===== config.mk =====
export PLATFORM = ihp-sg13g2
export DESIGN_NAME = rx_wr_arbiter
export DESIGN_NICKNAME = d
export VERILOG_FILES = /design/src/rtl/rx_wr_arbiter.sv
export SDC_FILE = /design/constraint.sdc
export NUM_CORES = 1
export LEC_CHECK = 0
export BUFFER_PORTS_ARGS = -buffer_cell sg13g2_buf_4
export CAP_MARGIN = 20
export CORE_MARGIN = 20
export CORE_UTILIZATION = 39
export CTS_CLUSTER_SIZE = 5
export DETAILED_ROUTE_END_ITERATION = 8
export PLACE_DENSITY = 0.57
export SLEW_MARGIN = 25
export SYNTH_ARGS = -nofsm -noshare
export SYNTH_HDL_FRONTEND = slang
export SYNTH_SLANG_ARGS = --single-unit

===== constraint.sdc =====
create_clock -name Cclk -period 2.8 [get_ports Cclk]
set_input_delay 0.42 -clock Cclk [delete_from_list [all_inputs] [get_ports Cclk]]
set_output_delay 0.42 -clock Cclk [all_outputs]
set_load 0.005 [all_outputs]

===== src/rtl/rx_wr_arbiter.sv =====
// Four per-channel write FIFOs drained round-robin into one registered memory write port.
// Optional per-channel 16-bit drop counters are compiled in with RXARB_DROPCNT_EN.
module rx_wr_arbiter #(
  parameter int DW     = 12,
  parameter int AW     = 16,
  parameter int FDEPTH = 4
) (
  input  logic              Cclk,
  input  logic              rstn,
  input  logic [3:0]        WrEn,
  input  logic [4*AW-1:0]   WrAdd,
  input  logic [4*DW-1:0]   WrData,
  input  logic [3:0]        Out_Off_Link,
  input  logic              ClrOvf,
  output logic              MemWe,
  output logic [1:0]        MemCh,
  output logic [AW-1:0]     MemAdd,
  output logic [DW-1:0]     MemData,
  output logic [3:0]        Ovf,
  output logic [4*16-1:0]   DropCnt
);

  localparam int IW = $clog2(FDEPTH);
  localparam int PW = IW + 1;
  localparam int EW = AW + DW;

  logic [EW-1:0] fifoMem [4][FDEPTH];
  logic [PW-1:0] wrPtr   [4];
  logic [PW-1:0] rdPtr   [4];

  logic [3:0]    empty, full, cand, push, pop, drop;
  logic          grantVld;
  logic [1:0]    grantCh;
  logic [1:0]    last;
  logic [EW-1:0] head;

  // The extra pointer MSB tells full from empty when the index bits match.
  always_comb begin
    for (int i = 0; i < 4; i++) begin
      empty[i] = (wrPtr[i] == rdPtr[i]);
      full[i]  = (wrPtr[i][IW] != rdPtr[i][IW]) &&
                 (wrPtr[i][IW-1:0] == rdPtr[i][IW-1:0]);
      cand[i]  = !empty[i] && !Out_Off_Link[i];
    end
  end

  // Round-robin search starting just after the last granted channel.
  always_comb begin
    logic [1:0] idx;
    // NOTE: combinational outputs get a default before any branch so no latch is inferred.
    grantVld = 1'b0;
    grantCh  = last;
    idx      = '0;
    for (int k = 1; k <= 4; k++) begin
      idx = last + 2'(k);
      if (!grantVld && cand[idx]) begin
        grantVld = 1'b1;
        grantCh  = idx;
      end
    end
  end

  // A pop on a full FIFO frees the slot that the same-cycle push lands in.
  always_comb begin
    for (int i = 0; i < 4; i++) begin
      pop[i]  = grantVld && (grantCh == 2'(i));
      push[i] = WrEn[i] && !Out_Off_Link[i] && (!full[i] || pop[i]);
      drop[i] = WrEn[i] && !Out_Off_Link[i] && full[i] && !pop[i];
    end
  end

  assign head = fifoMem[grantCh][rdPtr[grantCh][IW-1:0]];

  always_ff @(posedge Cclk or negedge rstn) begin
    if (!rstn) begin
      for (int i = 0; i < 4; i++) begin
        wrPtr[i] <= '0;
        rdPtr[i] <= '0;
      end
    end else begin
      // NOTE: sequential state uses non-blocking assignments so every flop sees pre-edge values.
      for (int i = 0; i < 4; i++) begin
        if (push[i])
          wrPtr[i] <= wrPtr[i] + PW'(1);
        if (Out_Off_Link[i])
          rdPtr[i] <= wrPtr[i];
        else if (pop[i])
          rdPtr[i] <= rdPtr[i] + PW'(1);
      end
    end
  end

  // NOTE: FIFO storage has no reset; the pointers alone define which entries are valid.
  always_ff @(posedge Cclk) begin
    for (int i = 0; i < 4; i++) begin
      if (push[i])
        fifoMem[i][wrPtr[i][IW-1:0]] <= {WrAdd[AW*i +: AW], WrData[DW*i +: DW]};
    end
  end

  always_ff @(posedge Cclk or negedge rstn) begin
    if (!rstn) begin
      MemWe   <= 1'b0;
      MemCh   <= '0;
      MemAdd  <= '0;
      MemData <= '0;
      last    <= 2'd3;
    end else begin
      MemWe <= grantVld;
      if (grantVld) begin
        MemCh   <= grantCh;
        MemAdd  <= head[EW-1:DW];
        MemData <= head[DW-1:0];
        last    <= grantCh;
      end
    end
  end

  // A drop in the same cycle as a clear leaves the flag set.
  always_ff @(posedge Cclk or negedge rstn) begin
    if (!rstn) begin
      Ovf <= '0;
    end else begin
      for (int i = 0; i < 4; i++) begin
        if (drop[i])
          Ovf[i] <= 1'b1;
        else if (ClrOvf)
          Ovf[i] <= 1'b0;
      end
    end
  end

`ifdef RXARB_DROPCNT_EN
  logic [15:0] dropCnt [4];

  always_ff @(posedge Cclk or negedge rstn) begin
    if (!rstn) begin
      for (int i = 0; i < 4; i++)
        dropCnt[i] <= '0;
    end else begin
      for (int i = 0; i < 4; i++) begin
        if (drop[i]) begin
          if (ClrOvf)
            dropCnt[i] <= 16'd1;
          else if (dropCnt[i] != 16'hFFFF)
            dropCnt[i] <= dropCnt[i] + 16'd1;
        end else if (ClrOvf) begin
          dropCnt[i] <= '0;
        end
      end
    end
  end

  always_comb begin
    DropCnt = '0;
    for (int i = 0; i < 4; i++)
      DropCnt[16*i +: 16] = dropCnt[i];
  end
`else
  assign DropCnt = '0;
`endif

endmodule


==> reports/metrics.yaml <==
clocking:
  clk_pin_slew_ns: 0.02
  clock_latency_ns: 0.35
  postCtsHoldBufs: 0
  cts_resized: 0
  cts_buffers: 119
  clock-root-buffer: "buf_16"
  htreeDepth: 4
  cts_tree: "done"
  cts_setup_buffers: 0
  cts_sinks: 509
  clockBufferDepth: 3
synth:
  synth.distinct_cells: 40
  yosys_warnings: 1
  synth_cells: 2092
  ys_seq_elements: 509
  avgSynthCellArea_um2: 21.84
  muxShareOfSynthArea: 0.2133
  synth_compound_gate_area_share: 0.06141
  synth_comb_area_leader: "multiplexers"
  synth_xor_area_frac: 0.01144
  ys.flop_type: "dfrbpq_1"
  yosys.area_share.simple: 0.09186
  yosysSeqAreaShare: 0.5458
  synth_area_um2: 45690
sta:
  setup_tns_ns: 0
  min_period_ns: 2.571
  hold_violations: 0
  drv_fanout: 1
  rsz0062_at_grt: "no"
  max_freq_ghz: 0.3889
  maxSlewViolCount: 0
  relSlewSlack: 0.7972
  finalClockSkew_ns: 0.01004
  tightest_slew_ns: 0.5086
  finalSetupViolCount: 0
  period_share: 0.9183
drt:
  dr_total_vias: 17234
  firstDrtPassIters: 4
  drt_iter0_drc: 727
  wire_per_inst_um: 36.52
  avgViaCountPerCell: 5.941
  drt_wl_total_mm: 105.9
  ant_nets: 0
  drc: 0
setup_path:
  r2r_start: "wrPtr[2]$_DFFE_PN0P_"
  max_stage_delay_ns: 0.27
  critPathBufInv: 4
  crit_fanout: 8
  worst_r2r_path_depth: 13
  worstPathRequired_ns: 3.03
  cp_slowest_cell: "buf_1"
  cp.arrival_ns: 2.80
  r2r_end: "MemAdd[12]$_DFFE_PN0P_"
  crit_top_cell: "buf_1"
  crit_path_end_kind: "register"
  crit_start: "wrPtr[2]$_DFFE_PN0P_"
  crit_family: "buffers and inverters"
  worst-r2r-setup-slack_ns: 0.23
  crit_path_cell_trace: "xnor2_1 -> nand3b_1 -> and2_1 -> a221oi_1 -> buf_1 -> buf_2 -> a21o_1 -> buf_1 -> buf_1 -> nand3_1 -> a21oi_1 -> nor4_1 -> nand4_1"
  path_class: "reg2reg"
  cp-start-kind: "register"
global_route:
  grt_max_degree: 17
  grt_pass1_vias: 19061
  grt_pass1_wl_mm: 153.8
  antenna_found_initial: 0
  grt_usage: 0.09349
  globalRouteOverflowTotal: 0
cells_and_area:
  syn2layout_area_growth_pct: 23.67
  final_cells: 2901
  post-route-util: 0.4914
  final_common_cell: "mux2_1"
  nets: 3015
  drive_gt1_frac: 0.1327
  layout_common_cells: "537 x mux2_1, 509 x dfrbpq_1, 448 x tiehi, 229 x nand3_1, 204 x buf_1"
  antenna_cells: 0
power:
  power_leakage_uw: 4.090
  power_uw: 36840
  powerDensity_nw_per_um2: 652.0
  p_int_uw: 26990
  power_frac_comb: 0.298
  p_seq_frac: 0.448
  p_sw_frac: 0.2673
  clkPwrFrac: 0.254
  ir_drop_mv: 21.27
  switching_power_uw: 9848
placed_design:
  dp.cells: 2768
  dpl.hpwl_mm: 85.61
  io_buffers: 157
  gp_congestion: 0.5680
floorplanning:
  core_area_um2: 115000
  std_cell_rows: 89
  ios: 222
  tapcell.inserted: 0
  die_y_um: 382.3
  dieArea_um2: 146100
  start_util: 0.3974
  die_x_um: 382.3
run_status:
  status: "complete, but fails checks"
  violations: "max-fanout violations"
min_path:
  min_to: "rdPtr[5]$_DFFE_PN0P_"
  hold_class: "in2reg"
  worstHoldStart: "Out_Off_Link[2]"
  min_delay_path_depth: 2
flow_run:
  drv_cap: 0
-- worst max-delay path by stage --
stage,to,cells after the start
after floorplan,MemAdd[10]$_DFFE_PN0P_,15
after global placement,MemAdd[8]$_DFFE_PN0P_,13
after detailed placement,MemAdd[8]$_DFFE_PN0P_,12
after CTS,MemAdd[8]$_DFFE_PN0P_,12
after global routing,MemAdd[5]$_DFFE_PN0P_,13
final,MemAdd[12]$_DFFE_PN0P_,13
-- routing by layer --
metal	track usage	routed length (um)	vias up
Metal1	-	-	8964
Metal2	0.1959	48910	7968
Metal3	0.1776	55170	294
Metal4	0.001313	1822	8
Metal5	0	31	-
-- Yosys cell counts (all sizes together) (4+ instances only) --
cell,n,area (um^2)
nand3b,5,63.50
xnor2,24,348.4
a22oi,36,390.5
nand2,66,486.3
o21ai,155,1406
a21o,7,92.53
buf,259,3344
mux2,537,9743
nor2,10,79.83
nand3,229,2077
a221oi,6,87.09
and2,35,317.5
nand2b,4,36.29
a21oi,89,829.2
inv,19,123.4
dfrbpq,509,24940
nor4,33,533.4
nor2b,9,81.65
and4,5,72.58
nand4,32,348.4
xor2,12,174.2
-- area by class of cell --
class / instances / area [um^2]
Fill cell: 6336 / 58470
Multi-Input combinational cell: 1303 / 17270
Inverter: 19 / 123.4
Clock inverter: 1 / 5.443
Timing Repair Buffer: 428 / 4600
Tie cell: 512 / 3716
Clock buffer: 129 / 5851
Sequential cell: 509 / 24940
-- flip-flops by register name, summed over array words and instances, names as in the netlist --
name and cells:
fifoMem 448, MemAdd 16, MemData 12, rdPtr 12, wrPtr 12, Ovf 4, MemCh 2, last 2
MemWe 1
-- cell families after synthesis --
| family | after synthesis |
|---|---|
| other | 2 |
| buffers and inverters | 278 |
| AO/OA/AOI/OAI | 293 |
| flip-flops | 509 |
| AND/OR/NAND/NOR | 437 |
| multiplexers | 537 |
| XOR/XNOR | 36 |
-- power groups by stage --
| stage | registers, uW | clock network [uW] | logic, uW |
|---|---|---|---|
| after CTS | 16500 | 9390 | 10900 |
| after global routing | 16800 | 9690 | 12000 |
| after detailed placement | 16600 | 0 | 10800 |
| final | 16500 | 9340 | 11000 |
| after floorplan | 15800 | 0 | 8680 |
| after global placement | 16500 | 0 | 10700 |
-- metrics by stage --
stage | setup slack [ns] | hold slack, ns | instance area (um^2)
finish | 0.2289 | 0.2614 | 56500
global route | 0.008553 | 0.1926 | 56500
CTS | 0.2432 | 0.1902 | 56480
detailed placement | 0.2489 | 0.3010 | 50620
global placement | 0.2682 | 0.2915 | 50620
floorplan | 0.8025 | 0.2745 | 49390
Note: power is estimated with default switching activity, not from simulation.
